## src/rtl/keyboard_ascii_source_if.sv

```systemverilog
// Bundles the PS/2 input lines and the decoded-character outputs.
// The decoder uses the master modport; the keyboard/consumer side uses slave.
interface keyboard_ascii_source_if;
    logic       ps2_clk;
    logic       ps2_data;
    logic [7:0] ascii;
    logic       write_enable;
    logic       frame_error;

    modport master (
        input  ps2_clk,
        input  ps2_data,
        output ascii,
        output write_enable,
        output frame_error
    );

    modport slave (
        output ps2_clk,
        output ps2_data,
        input  ascii,
        input  write_enable,
        input  frame_error
    );
endinterface

```

## src/rtl/keyboard_ascii_source.sv

```systemverilog
// PS/2 keyboard receiver: synchronize, deglitch ps2_clk, deframe 11-bit frames,
// then decode Set 2 scan codes (shift/break/extended) into ASCII write strobes.
module keyboard_ascii_source #(
    parameter int FILT_LEN    = 8,
    parameter int TIMEOUT_CYC = 100000
) (
    input  logic                           clk,
    input  logic                           rst,
    keyboard_ascii_source_if.master        bus
);

    localparam int FW = $clog2(FILT_LEN + 1);
    localparam int TW = $clog2(TIMEOUT_CYC + 1);

    typedef enum logic [1:0] {IDLE, DATA, PARITY, STOP} state_t;

    logic [1:0]    clk_sync, data_sync;
    logic          clk_s, data_s;
    logic          clk_filt, filt_flip, fall;
    logic [FW-1:0] filt_cnt;

    // NOTE: synchronizers reset to 1 so an idle (high) bus never fakes an edge.
    always_ff @(posedge clk or posedge rst) begin
        if (rst) begin
            clk_sync  <= 2'b11;
            data_sync <= 2'b11;
        end else begin
            clk_sync  <= {clk_sync[0], bus.ps2_clk};
            data_sync <= {data_sync[0], bus.ps2_data};
        end
    end

    assign clk_s     = clk_sync[1];
    assign data_s    = data_sync[1];
    assign filt_flip = (clk_s != clk_filt) && (filt_cnt == FW'(FILT_LEN - 1));
    assign fall      = filt_flip && clk_filt;

    always_ff @(posedge clk or posedge rst) begin
        if (rst) begin
            clk_filt <= 1'b1;
            filt_cnt <= '0;
        end else if (clk_s == clk_filt) begin
            filt_cnt <= '0;
        end else if (filt_flip) begin
            clk_filt <= clk_s;
            filt_cnt <= '0;
        end else begin
            filt_cnt <= filt_cnt + FW'(1);
        end
    end

    state_t        state_q, state_d;
    logic [2:0]    bit_cnt_q, bit_cnt_d;
    logic [7:0]    shreg_q, shreg_d;
    logic          par_ok_q, par_ok_d;
    logic [TW-1:0] tmo_cnt;
    logic          timeout_hit, byte_stb_d, err_d;

    assign timeout_hit = (state_q != IDLE) && !fall && (tmo_cnt == TW'(TIMEOUT_CYC - 1));

    // NOTE: every output of this block gets a default first, so no latch is inferred.
    always_comb begin
        state_d    = state_q;
        bit_cnt_d  = bit_cnt_q;
        shreg_d    = shreg_q;
        par_ok_d   = par_ok_q;
        byte_stb_d = 1'b0;
        err_d      = 1'b0;
        if (timeout_hit) begin
            state_d = IDLE;
            err_d   = 1'b1;
        end else if (fall) begin
            unique case (state_q)
                IDLE: if (!data_s) begin
                    state_d   = DATA;
                    bit_cnt_d = 3'd0;
                end
                DATA: begin
                    shreg_d   = {data_s, shreg_q[7:1]};
                    bit_cnt_d = bit_cnt_q + 3'd1;
                    if (bit_cnt_q == 3'd7) state_d = PARITY;
                end
                PARITY: begin
                    par_ok_d = ^{shreg_q, data_s};
                    state_d  = STOP;
                end
                STOP: begin
                    if (data_s && par_ok_q) byte_stb_d = 1'b1;
                    else                    err_d      = 1'b1;
                    state_d = IDLE;
                end
                default: state_d = IDLE;
            endcase
        end
    end

    logic       byte_stb_q;
    logic [7:0] byte_q;

    always_ff @(posedge clk or posedge rst) begin
        if (rst) begin
            state_q         <= IDLE;
            bit_cnt_q       <= '0;
            shreg_q         <= '0;
            par_ok_q        <= 1'b0;
            tmo_cnt         <= '0;
            byte_stb_q      <= 1'b0;
            byte_q          <= '0;
            bus.frame_error <= 1'b0;
        end else begin
            state_q         <= state_d;
            bit_cnt_q       <= bit_cnt_d;
            shreg_q         <= shreg_d;
            par_ok_q        <= par_ok_d;
            tmo_cnt         <= (state_q == IDLE || fall) ? '0 : tmo_cnt + TW'(1);
            byte_stb_q      <= byte_stb_d;
            if (byte_stb_d) byte_q <= shreg_q;
            bus.frame_error <= err_d;
        end
    end

    // Returns {mapped, ascii} for a Set 2 make code (lowercase letters).
    function automatic logic [8:0] map_code(input logic [7:0] code);
        logic [7:0] a;
        a = 8'h00;
        unique case (code)
            8'h1C: a = "a";  8'h32: a = "b";  8'h21: a = "c";  8'h23: a = "d";
            8'h24: a = "e";  8'h2B: a = "f";  8'h34: a = "g";  8'h33: a = "h";
            8'h43: a = "i";  8'h3B: a = "j";  8'h42: a = "k";  8'h4B: a = "l";
            8'h3A: a = "m";  8'h31: a = "n";  8'h44: a = "o";  8'h4D: a = "p";
            8'h15: a = "q";  8'h2D: a = "r";  8'h1B: a = "s";  8'h2C: a = "t";
            8'h3C: a = "u";  8'h2A: a = "v";  8'h1D: a = "w";  8'h22: a = "x";
            8'h35: a = "y";  8'h1A: a = "z";
            8'h45: a = "0";  8'h16: a = "1";  8'h1E: a = "2";  8'h26: a = "3";
            8'h25: a = "4";  8'h2E: a = "5";  8'h36: a = "6";  8'h3D: a = "7";
            8'h3E: a = "8";  8'h46: a = "9";
            8'h29: a = 8'h20; 8'h5A: a = 8'h0D; 8'h66: a = 8'h08;
            default: a = 8'h00;
        endcase
        return {a != 8'h00, a};
    endfunction

    logic       shift_f, break_f, ext_f;
    logic [8:0] mapped;
    logic       is_shift, is_letter;

    assign mapped    = map_code(byte_q);
    assign is_shift  = (byte_q == 8'h12) || (byte_q == 8'h59);
    assign is_letter = (mapped[7:0] >= 8'h61) && (mapped[7:0] <= 8'h7A);

    always_ff @(posedge clk or posedge rst) begin
        if (rst) begin
            shift_f          <= 1'b0;
            break_f          <= 1'b0;
            ext_f            <= 1'b0;
            bus.ascii        <= 8'h00;
            bus.write_enable <= 1'b0;
        end else begin
            bus.write_enable <= 1'b0;
            if (byte_stb_q) begin
                if (byte_q == 8'hF0) begin
                    break_f <= 1'b1;
                end else if (byte_q == 8'hE0) begin
                    ext_f <= 1'b1;
                end else if (ext_f) begin
                    ext_f   <= 1'b0;
                    break_f <= 1'b0;
                end else if (break_f) begin
                    if (is_shift) shift_f <= 1'b0;
                    break_f <= 1'b0;
                end else if (is_shift) begin
                    shift_f <= 1'b1;
                end else if (mapped[8]) begin
                    bus.ascii        <= (shift_f && is_letter) ? mapped[7:0] - 8'h20 : mapped[7:0];
                    bus.write_enable <= 1'b1;
                end
            end
        end
    end

endmodule

```

## src/flat_wrapper.sv

```systemverilog
// flat-port wrapper written by rule: the top's interface ports become plain ports
module keyboard_ascii_source_flat 
#(
    parameter int FILT_LEN    = 8,
    parameter int TIMEOUT_CYC = 100000
)
  (clk, rst, bus_ps2_clk, bus_ps2_data, bus_ascii, bus_write_enable, bus_frame_error);
  keyboard_ascii_source_if bus_i ();
  input  logic clk;
  input  logic rst;
  input wire logic [$bits(bus_i.ps2_clk)-1:0] bus_ps2_clk;
  input wire logic [$bits(bus_i.ps2_data)-1:0] bus_ps2_data;
  output wire logic [$bits(bus_i.ascii)-1:0] bus_ascii;
  output wire logic [$bits(bus_i.write_enable)-1:0] bus_write_enable;
  output wire logic [$bits(bus_i.frame_error)-1:0] bus_frame_error;
  assign bus_i.ps2_clk = bus_ps2_clk;
  assign bus_i.ps2_data = bus_ps2_data;
  assign bus_ascii = bus_i.ascii;
  assign bus_write_enable = bus_i.write_enable;
  assign bus_frame_error = bus_i.frame_error;
  keyboard_ascii_source #(.FILT_LEN(FILT_LEN), .TIMEOUT_CYC(TIMEOUT_CYC)) u_core (.clk(clk), .rst(rst), .bus(bus_i));
endmodule
```

## config.mk

```make
export PLATFORM = asap7
export DESIGN_NAME = keyboard_ascii_source_flat
export DESIGN_NICKNAME = d
export VERILOG_FILES = /design/src/rtl/keyboard_ascii_source_if.sv /design/src/rtl/keyboard_ascii_source.sv /design/src/flat_wrapper.sv
export SDC_FILE = /design/constraint.sdc
export NUM_CORES = 1
export LEC_CHECK = 0
export ABC_CLOCK_PERIOD_IN_PS = 967
export BUFFER_PORTS_ARGS = -buffer_cell BUFx2_ASAP7_75t_R
export CAP_MARGIN = 25
export CORE_ASPECT_RATIO = 1.75
export CORE_UTILIZATION = 45
export CORNER = TC
export DETAILED_ROUTE_END_ITERATION = 12
export PLACE_DENSITY = 0.7
export SLEW_MARGIN = 20
export SYNTH_ARGS = -nofsm -noshare
export SYNTH_HDL_FRONTEND = slang
export SYNTH_SLANG_ARGS = --single-unit
```

## constraint.sdc

```tcl
# times in ps, capacitances in fF
create_clock -name clk -period 967 [get_ports clk]
set_input_delay 193.4 -clock clk [delete_from_list [all_inputs] [get_ports clk]]
set_output_delay 193.4 -clock clk [all_outputs]
set_load 5 [all_outputs]
```

; Yosys cells after proc, flatten, opt, wreduce, memory -nomap -nowiden
; Memories as Yosys holds them, arrays and structs flattened.
; Index checks and enable logic that the tools add are counted.
[word_totals]
regBits = 62
inputBits = 4
mem_count = 1
output_inout_bits = 10
romBits = 896
elab_cells = 105
[op_classes]
eq_ne = 16
n_lt_le_gt_ge = 2
add_sub_neg = 4
bitwise_logic = 7
n_reduce_logical = 25
n_mux = 33
[memory_table]
columns = name, depth, width, rd, rd_clocked_by_memory_dff, wr, line_no
row1 = (no name shown), 128, 7, 1, 0, 0, keyboard_ascii_source.sv:126  ; unique case (code)
[ops]
columns = op, count
row1 = 1-bit 2-to-1 mux, 21
row2 = "17-bit by 1-bit adder with 17-bit output, second input constant", 1
row3 = "17-bit == test, second input constant", 1
row4 = 17-bit 2-to-1 mux, 1
row5 = "8-bit == test, second input constant", 2
row6 = 8-bit 2-to-1 mux, 2
row7 = 3-bit AND reduction, 3
row8 = 9-bit XOR reduction, 1
row9 = "8-bit by 5-bit == test with 1-bit output, second input constant", 1
row10 = "8-bit by 7-bit == test with 1-bit output, second input constant", 1
row11 = "8-bit by 7-bit greater-or-equal comparator with 1-bit output, second input constant", 1
row12 = "8-bit by 7-bit <= comparator with 1-bit output, second input constant", 1
row13 = 2-bit 2-to-1 mux, 4
row14 = 4-bit 2-to-1 mux, 2
row15 = 2-bit case mux with 4 select lines, 1
row16 = 8-bit nonzero test, 1
row17 = "8-bit by 6-bit subtractor with 8-bit output, second input constant", 1
row18 = 1-bit logical AND, 7
row19 = 1-bit inverter, 7
row20 = 7-bit AND reduction, 1
row21 = 3-bit case mux with 2 select lines, 1
row22 = 2-bit AND reduction, 3
row23 = 2-bit nonzero test, 3
row24 = 5-bit AND reduction, 1
row25 = other kinds (17), 19

; Logic depth before layout (Yosys ltp)
; Gate-level depths: netlist of run 1.
; An unclocked memory read counts as a cell.
[logic_depth]
word_depth = 10
ltp_mapped = 10
depth_no_buf = 7

; Worst setup path after synthesis of run 1
; Ideal clock, no wire load.
[synth_timing]
kind = flip-flop to flip-flop
from = register u_core.tmo_cnt[0]
to = register u_core.tmo_cnt[16]
path_buffers = 0
synth_period_minus_slack_ps = 380.3
slack_ps = 586.7
required_time_ps = 948.5
t_arrival_ps = 361.8
stages_incl_launch_ff = 8
setup_ps = 18.5
cell_sequence = DFFASRHQNx1 > OR5x1 > OR5x1 > OR4x1 > OR2x2 > OR4x1 > XNOR2x1 > AND2x4
[synth_via]
elab_chain_cells = 2
[synth_lines]
columns = element, line_no
row1 = start: declaration, keyboard_ascii_source.sv:56  ; logic [TW-1:0] tmo_cnt;
row2 = start signal: assignment, keyboard_ascii_source.sv:115  ; tmo_cnt <= (state_q == IDLE || fall) ? '0 : tmo_cnt + TW'(1);
row3 = 17-bit by 1-bit adder with 17-bit output, keyboard_ascii_source.sv:115
row4 = 17-bit 2-to-1 mux, keyboard_ascii_source.sv:115
; Every way passes these cells.
; A chain may end at the register's enable or synchronous reset.

; Worst setup path in the final report of run 1
[layout_timing]
from = register u_core.byte_q[2]
to = register, netlist name u_core.bus.ascii[4]
[layout_via]
elab_chain_cells = 6
word_cells_on_any_way = 18
cone_classes = 1 x add/sub / 2 x order compare / 4 x eq/ne / 2 x mux / 3 x bitwise / 5 x reduce/logical / 1 x memory
[layout_lines]
columns = element, line_no
row1 = start: declaration, keyboard_ascii_source.sv:98  ; logic [7:0] byte_q;
row2 = start signal: assignment, keyboard_ascii_source.sv:117  ; if (byte_stb_d) byte_q <= shreg_q;
row3 = memory read 128 x 7 bit, --
row4 = 8-bit 2-to-1 mux, keyboard_ascii_source.sv:126
row5 = 8-bit by 7-bit greater-or-equal comparator with 1-bit output or 8-bit by 7-bit <= comparator with 1-bit output (tied branches), keyboard_ascii_source.sv:149  ; assign is_letter = (mapped[7:0] >= 8'h61) && (mapped[7:0] <= 8'h7A);
row6 = 1-bit logical AND, keyboard_ascii_source.sv:149
row7 = 1-bit logical AND, keyboard_ascii_source.sv:174  ; bus.ascii <= (shift_f && is_letter) ? mapped[7:0] - 8'h20 : mapped[7:0];
row8 = 8-bit 2-to-1 mux, keyboard_ascii_source.sv:174
; Several ways; a longest one is shown, not always the timed one.

==> metrics, run 1 <==
I/O pin cnt 14; fraction of registers with async set/reset 100%; RePlAce Congestion 0.646; R2R Path End u_core.bus.ascii[4]; Reg2Reg Depth 7; global-route wire length before repair 1550 µm; PwrDens 1860 nW/µm²; CP Data Arrival Time 466 ps; Lkg Pwr 47.0 nW; Worst setup EP type register; most instantiated library cell after synthesis DFFASRHQNx1; Yosys cell types 35; Vias 3,650; Int Power 0.0735 mW; Cell Area, Synth 54.1 µm²; placed cell count 545; Yosys top cell by area DFFASRHQNx1; final worst-path cycle share 43.7%; H-tree levels 3; Hold Violations, Final 0; Post-DP Area 59.2 µm²; Chip Height 16.5 µm; Die X-Extent 10.3 µm; final worst path period need 422 ps; gr usage total 7.10%; largest net degree at the start of global routing 62; CTS sink cnt 61; f_max 2370 MHz; Area contributors post-synth DFFASRHQNx1 (43%), NAND2x1 (5.7%), AND2x2 (5.3%), AOI21x1 (4.3%), OA21x2 (4.0%); sequential area share after synthesis 42.8%; final WL 967 µm; CP Class reg2reg; 1st-iter DRT viols 72; Worst Tran Pin Value 200 ps; Die Area 170 µm²; Simple-Gate Fraction of Synth Area 26.0%; Post-Layout Cell Count 561; largest family of logic cells by synthesized area simple AND/OR/NAND/NOR gates; vias in the first global route 3,444; FILL cells 623; Clock Skew 4.66 ps; Hold Path Cell Cnt 1; total core area 117 µm²; layout cell share with drive strength beyond 1 26.6%; outcome finished clean; Clock Tree Buf Depth 2; CP required 1011 ps; post-synth top area share 42.8%; Net count, final 454; postcts setup bufs 0; Final Cell Area 60.9 µm²; worst-skew pair later-pin latency 63 ps; Starting Density 46.0%; RSZ-0062 raised after global routing false; row cnt 53; complex-gate fraction of the synthesized area 19.8%; cts hold-fix bufs 0; P_sw 0.0395 mW; Hold Path Class reg2reg; part of the power in combinational logic 9.3%; Synth top cells by count DFFASRHQNx1 (61), INVx1 (39), NAND2x1 (35); Antenna Cells 0; maxcap violations 0; post-synthesis xor/xnor area fraction 5.07%; sequential share of power 42.7%; TritonCTS clock tree built; ANT nets after route 0; main flop type after synthesis DFFASRHQNx1; routed len/inst 1.72 µm; vias per inst 6.51; register bit total from synthesis 61; CTS clk-pin slew, worst paths 23 ps; DRC violations left 0; YS warnings 1; clock power share 48.0%; count of final setup violators 0; Hold Slack 43.5 ps; utilization after layout 51.8%; Num CTS Buffers 9; reg-to-reg slack, setup 545 ps; CP Launch Type register; port bufs 12; cell count after synthesis 387; CTS-repair resized insts 0; switching share of power 35.0%; hold endpoint u_core.data_sync[1]; Reg-to-Reg Start u_core.byte_q[2]; Slew headroom 37.5%; grt ovf 0; CTS root buf BUFx4; DP Wirelength 730 µm; Hold Crit Start u_core.data_sync[0]; VDD IR-drop max 0.000767 V; first-pass iteration count of the detailed router 4; Adder-Cell Fraction of Synth Area 0.243%; Area growth syn-to-layout 12.6%; Max FO, Critical Path 19; setup TNS 0 ps; max-slew violations 0; syn_area_per_cell 0.140 µm²
==> cells by family (layout without fill, tap and decap cells) <==
logic type      after synthesis  in the layout
fa+ha+maj                     1              1
other cells                   2             62
simple gates                153            153
xor+xnor                     17             17
buf+inv                      60             68
flops                        61             61
compound gates               93             93
==> power groups by stage <==
stage / combinational (mW) / clock [mW] / sequential, mW
floorplan: 0.00951 / 0 / 0.0494
global placement: 0.0102 / 0 / 0.0495
detailed placement: 0.0105 / 0 / 0.0496
CTS: 0.0105 / 0.0553 / 0.0483
global route: 0.0111 / 0.0574 / 0.0484
finish: 0.0105 / 0.0543 / 0.0483
==> cell usage in the layout (no fill, tap or decap), drive strengths merged, types with 7 or more instances in the layout <==
| cell | count |
|---|---|
| XOR2 | 7 |
| AOI21 | 20 |
| OAI21 | 14 |
| OR4 | 8 |
| AO21 | 11 |
| OR3 | 23 |
| INV | 45 |
| OA211 | 7 |
| XNOR2 | 10 |
| OA21 | 21 |
| AND3 | 23 |
| NAND2 | 35 |
| DFFASRHQN | 61 |
| TIEHI | 61 |
| BUF | 23 |
| AND2 | 34 |
| NOR2 | 12 |
==> worst max-delay path by stage <==
stage / slack [ps] / startpoint / to / cells after the start
after global placement: 555 / u_core.byte_q[2] / u_core.bus.ascii[1] / 7
after floorplan: 533 / rst / u_core.clk_filt / 1
final: 545 / u_core.byte_q[2] / u_core.bus.ascii[4] / 7
after CTS: 550 / u_core.byte_q[2] / u_core.bus.ascii[4] / 7
after detailed placement: 549 / u_core.byte_q[2] / u_core.bus.ascii[4] / 7
after global routing: 538 / u_core.byte_q[2] / u_core.bus.ascii[4] / 7
==> registers in the layout, indices dropped and copies added, names as in the netlist, 2 cells and up <==
register          count
u_core.bit_cnt_q      3
u_core.bus.ascii      7
u_core.filt_cnt       4
u_core.state_q        2
u_core.shreg_q        8
u_core.byte_q         8
u_core.tmo_cnt       17
u_core.data_sync      2
u_core.clk_sync       2
==> stage by stage <==
step	total power [mW]	setup WS (ps)
floorplan	0.0589	533
global placement	0.0598	555
detailed placement	0.0601	549
CTS	0.114	550
global route	0.117	538
finish	0.113	545
==> worst max-delay path, cell delays in order (launching register included) <==
cell         delay (ps)
DFFASRHQNx1         129
INVx1                78
OR3x1                45
OA211x2              38
OA21x2               26
OA211x2              43
OA21x2               30
AOI21x1              12
==> final cells by class <==
type	count	area [µm²]	share of cell area [%]
multi-input combinational	264	27.6	45.4
tie	62	2.71	4.45
tap	106	3.09	5.08
inverter	39	1.72	2.82
timing repair buffer	13	0.962	1.58
clock inverter	6	0.569	0.934
clock buffer	10	1.09	1.80
sequential	61	23.1	38.0
==> layer usage <==
| layer | up-vias | share of wire (%) | routed length [µm] | track usage [%] |
|---|---|---|---|---|
| M1 | 1385 | - | - | - |
| M2 | 2019 | 30 | 291 | 11.7 |
| M3 | 187 | 57 | 553 | 16.9 |
| M4 | 55 | 6.0 | 58 | 1.80 |
| M5 | 2 | 5.8 | 56 | 3.69 |
| M6 | 2 | 0 | 0 | 0.0372 |
| M7 | - | 0.72 | 7 | 0.480 |
(Power assumes the default switching activity.)
==> inputs of run 2 (changes only) <==
- ABC_CLOCK_PERIOD_IN_PS: 967 -> 370
- PLACE_DENSITY: 0.7 -> 0.73
- clock period: 967 -> 370 ps (I/O delays scaled with it)
==> metrics, run 2 (same netlist as run 1, synthesis figures left out) <==
outcome finished clean; CTS root buf BUFx4; Reg2Reg Depth 7 (unchanged); Area growth syn-to-layout 16.8%; routed wl M3 607 µm (+9.8%); CP required 415 ps (-596 ps); postcts setup bufs 0 (unchanged); CP Class reg2reg; I/O pin cnt 14 (unchanged); f_max 2820 MHz (+19%); CTS clk-pin slew, worst paths 19 ps (-4 ps); DP Wirelength 783 µm (+7.3%); VDD IR-drop max 0.00196 V (+160%); final worst-path cycle share 96.0% (+52 points); utilization after layout 53.8% (+1.9 points); Chip Height 16.5 µm (unchanged); vias in the first global route 3,545 (+2.9%); Antenna Cells 0 (unchanged); port bufs 12 (unchanged); CP Data Arrival Time 400 ps (-66 ps); max-slew violations 0 (unchanged); Hold Path Class in2reg; biggest regs u_core.tmo_cnt: 17 flops, u_core.byte_q: 8 flops, u_core.shreg_q: 8 flops; Clock Skew 3.94 ps (-0.725 ps); Multi-input gate area 27.6 µm² (unchanged); ANT nets after route 0 (unchanged); Hold Path Cell Cnt 1 (unchanged); Max FO, Critical Path 5 (-14); Worst setup EP type register; gr usage total 7.47% (+0.36 points); Final Cell Area 63.2 µm² (+3.7%); CP Launch Type register; row cnt 53 (unchanged); Crit. Startpoint u_core.tmo_cnt[2]; H-tree levels 3 (unchanged); CTS-repair resized insts 0 (unchanged); Routed M2 length 285 µm (-2.1%); Clock Tree Buf Depth 2 (unchanged); Largest register FFs 17 (unchanged); Die X-Extent 10.3 µm (unchanged); vias per inst 6.31 (-3.0%); DRC violations left 0 (unchanged); maxcap violations 0 (unchanged); FILL cells 628 (+0.80%); CTS sink cnt 61 (unchanged); Net count, final 478 (+5.3%); 1st-iter DRT viols 52 (-28%); grt ovf 0 (unchanged); most frequent cells in the layout DFFASRHQNx1 (61), TIEHIx1 (61), INVx1 (38); worst-skew pair later-pin latency 61 ps (-2 ps); Worst Tran Pin Value 150 ps (-49.7 ps); Lkg Pwr 52.0 nW (+11%); final worst path period need 355 ps (-67.2 ps); Hold Slack 13.1 ps (-30.4 ps); Vias 3,681 (+0.85%); first-pass iteration count of the detailed router 4 (unchanged); total power 0.312 mW (+180%); Starting Density 46.0% (unchanged); Reg-to-Reg Start u_core.tmo_cnt[2]; Most flops, register u_core.tmo_cnt; Reg area 23.1 µm² (unchanged); global-route wire length before repair 1610 µm (+4.1%); Hold Violations, Final 0 (unchanged); TritonCTS clock tree built; Hold Crit Start bus_ps2_data; WL M4 37 µm (-36%); largest net degree at the start of global routing 34 (-45%); count of final setup violators 0 (unchanged); Slew headroom 53.0% (+16 points); Die Area 170 µm² (unchanged); cts hold-fix bufs 0 (unchanged); routed len/inst 1.69 µm (-1.7%); total core area 117 µm² (unchanged); Post-DP Area 61.3 µm² (+3.5%); RSZ-0062 raised after global routing false; RePlAce Congestion 0.625 (-3.3%); PwrDens 4950 nW/µm² (+170%); final WL 988 µm (+2.2%); Num CTS Buffers 9 (unchanged); layout cell share with drive strength beyond 1 30.0% (+3.4 points)
[run 2: cell count changes in the layout (fill, tap and decap cells not counted)]
cell / delta
INVx6: -1
INVx5: -2
BUFx10: +1
BUFx8: +3
BUFx3: +24
INVx3: -1
INVx4: -2
[run 2: final cells by class]
| type | instances | area share [%] |
|---|---|---|
| Clock buffer | 14 | 2.89 |
| Inverter | 39 | 2.72 |
| Multi-Input combinational cell | 264 | 43.7 |
| Sequential cell | 61 | 36.6 |
| Tap cell | 106 | 4.89 |
| Tie cell | 62 | 4.29 |
| Timing Repair Buffer | 37 | 4.85 |
[run 2: power breakdown]
part | leakage (nW) | internal, mW | total, mW | switching [mW]
Sequential | 8.76 | 0.119 | 0.124 | 0.00571
Combinational | 40.9 | 0.0145 | 0.0325 | 0.0180
Clock | 2.34 | 0.0907 | 0.156 | 0.0649
[run 2: critical path, cell delays in order, from the launching register on]
cell         delay, ps
DFFASRHQNx1         71
OR5x1               56
OR5x1               46
OR4x1               48
OR2x2               34
OR4x1               47
XNOR2x1             17
AND2x4              21
[run 2: worst paths after layout]
check                                 endpoint  slack [ps]
min in group asynchronous  u_core.bus.ascii[5]          43
setup reg to reg            u_core.tmo_cnt[16]          15
max in group asynchronous    u_core.tmo_cnt[4]         234
hold reg to reg            u_core.data_sync[1]          47
hold / removal             u_core.data_sync[0]          13
setup / recovery            u_core.tmo_cnt[16]          15
[run 2: stage by stage]
step / setup WS (ps) / setup TNS [ps] / cells
6_report: 14.9 / 0 / 583
4_1_cts: 15.0 / 0 / 583
3_5_place_dp: 18.7 / 0 / 569
5_1_grt: 7.54 / 0 / 583
3_3_place_gp: 25.4 / 0 / 569
2_1_floorplan: -8.75 / -9.74 / 447
[run 2: per-layer routing]
layer  vias to the layer above  track usage (%)  share of wire, %
M7                           -                0                 0
M6                           0                0                 0
M5                           0             4.16               5.8
M4                          39             1.33               3.7
M3                         124             19.0                61
M2                        2087             11.4                29
M1                        1431                -                 -
==> inputs of run 3 (changes only) <==
- CELL_PAD_IN_SITES_DETAIL_PLACEMENT: default -> 2
- CELL_PAD_IN_SITES_GLOBAL_PLACEMENT: default -> 2
- CORE_UTILIZATION: 45 -> 39
- HOLD_SLACK_MARGIN: default -> 10.0
- PLACE_DENSITY: 0.73 -> 0.86
==> metrics, run 3 (same netlist as run 1, synthesis figures left out) <==
maxcap violations 0 (unchanged); TritonCTS clock tree built; CP Class reg2reg; biggest regs u_core.tmo_cnt: 17 flops, u_core.byte_q: 8 flops, u_core.shreg_q: 8 flops; vias per inst 6.29 (-0.35%); Vias 3,731 (+1.4%); Chip Height 17.6 µm (+6.5%); largest net degree at the start of global routing 35 (+2.9%); Reg area 23.1 µm² (unchanged); FILL cells 871 (+39%); final WL 1220 µm (+24%); 1st-iter DRT viols 54 (+3.8%); Lkg Pwr 51.7 nW (-0.50%); Most flops, register u_core.tmo_cnt; vias in the first global route 3,865 (+9.0%); Area growth syn-to-layout 17.0%; final worst path period need 358 ps (+3.36 ps); CP Launch Type register; most frequent cells in the layout DFFASRHQNx1 (61), TIEHIx1 (61), INVx1 (38); port bufs 12 (unchanged); Net count, final 478 (unchanged); H-tree levels 3 (unchanged); Hold Path Class in2reg; outcome finished clean; DRC violations left 0 (unchanged); Worst Tran Pin Value 139 ps (-11.8 ps); CP Data Arrival Time 404 ps (+4 ps); Post-Layout Cell Count 593 (+1.7%); routed len/inst 2.06 µm (+22%); Max FO, Critical Path 5 (unchanged); Multi-input gate area 27.6 µm² (unchanged); Largest register FFs 17 (unchanged); DP Wirelength 968 µm (+24%); Antenna Cells 0 (unchanged); total core area 136 µm² (+16%); RSZ-0062 raised after global routing false; Clock Tree Buf Depth 2 (unchanged); Worst setup EP type register; CP required 416 ps (about the same); row cnt 57 (+7.5%); postcts setup bufs 0 (unchanged); first-pass iteration count of the detailed router 4 (unchanged); Num CTS Buffers 9 (unchanged); Place WS 19.9 ps (+1.16 ps); layout cell share with drive strength beyond 1 30.3% (+0.29 points); I/O pin cnt 14 (unchanged); count of final setup violators 0 (unchanged); final setup margin 11.5 ps (-3.36 ps); global-route wire length before repair 1950 µm (+21%); Clock Skew 5.08 ps (+1.14 ps); CTS root buf BUFx4; gr usage total 8.10% (+0.64 points); f_max 2790 MHz (-0.94%); worst-skew pair later-pin latency 64 ps (+3 ps); Die Area 192 µm² (+13%); placed cell count 575 (+1.1%); max-slew violations 0 (unchanged); Starting Density 39.7% (-6.4 points); Hold Violations, Final 0 (unchanged); Die X-Extent 10.9 µm (+6.0%); Slew headroom 56.7% (+3.7 points); CTS sink cnt 61 (unchanged); ANT nets after route 0 (unchanged); PwrDens 4780 nW/µm² (-3.4%); CTS clk-pin slew, worst paths 25 ps (+6 ps); VDD IR-drop max 0.00157 V (-20%); final worst-path cycle share 96.9% (+0.91 points); grt ovf 0 (unchanged); RePlAce Congestion 0.608 (-2.7%)
-- run 3: cell count changes in the layout (fill, tap and decap cells not counted) --
cell    previous run  this run
BUFx8              4         0
BUFx3             25        22
INVx4              0         3
BUFx2             12        14
BUFx6f             0         1
INVx3              0         1
INVx5              0         1
INVx6              0         1
-- run 3: metal layers --
layer  GRT usage (%)  up-vias  wire length [µm]
M3              20.4      132               742
M4              1.89       35                47
M2              13.2     2131               376
M5              3.26        0                55
M7                 0        -                 0
M6                 0        0                 0
M1                 -     1433                 -
-- run 3: area by class of cell --
| class | instances | area share (%) |
|---|---|---|
| Clock buffer | 10 | 1.77 |
| Clock inverter | 6 | 0.876 |
| Inverter | 39 | 2.72 |
| Multi-Input combinational cell | 264 | 43.7 |
| Sequential cell | 61 | 36.5 |
| Tap cell | 114 | 5.25 |
| Tie cell | 62 | 4.29 |
| Timing Repair Buffer | 37 | 4.88 |
-- run 3: final timing paths --
check	start	endpoint	slack (ps)	depth (start not counted)
setup / recovery	u_core.tmo_cnt[2]	u_core.tmo_cnt[16]	12	7
hold / removal	bus_ps2_clk	u_core.clk_sync[0]	26	2
setup reg to reg	u_core.tmo_cnt[2]	u_core.tmo_cnt[16]	12	7
hold reg to reg	u_core.clk_sync[0]	u_core.clk_sync[1]	48	1
max in group asynchronous	rst	u_core.bus.ascii[4]	235	3
min in group asynchronous	rst	u_core.filt_cnt[0]	33	2
-- run 3: repair_timing --
| item | 4_1_cts | 5_1_grt |
|---|---|---|
| hold buffers | 1 | 1 |
| hold endpoints to repair | 1 | 1 |
| resized for setup | 0 | 0 |
-- run 3: worst max-delay path, cell delays in order (launching register included) --
cell	delay, ps
DFFASRHQNx1	75
OR5x1	54
OR5x1	44
OR4x1	47
OR2x2	34
OR4x1	47
XNOR2x1	17
AND2x4	21
-- run 3: power by group --
group | switching (mW) | total [mW] | internal [mW] | leakage [nW]
combinational | 0.0185 | 0.0333 | 0.0147 | 40.9
clock | 0.0816 | 0.145 | 0.0633 | 2.05
sequential | 0.00583 | 0.124 | 0.118 | 8.76
total | 0.106 | 0.302 | 0.196 | 51.7
-- run 3: metrics by stage --
stage	instance area, µm²	setup TNS, ps	util (%)	hold slack, ps	power [mW]
finish	63.3	0	46.4	25.8	0.302
detailed placement	61.5	0	45.1	48.7	0.160
CTS	63.2	0	46.4	10.0	0.304
global route	63.3	0	46.4	22.3	0.313
global placement	61.5	0	45.1	47.4	0.159
floorplan	56.7	-9.74	-	46.6	0.154
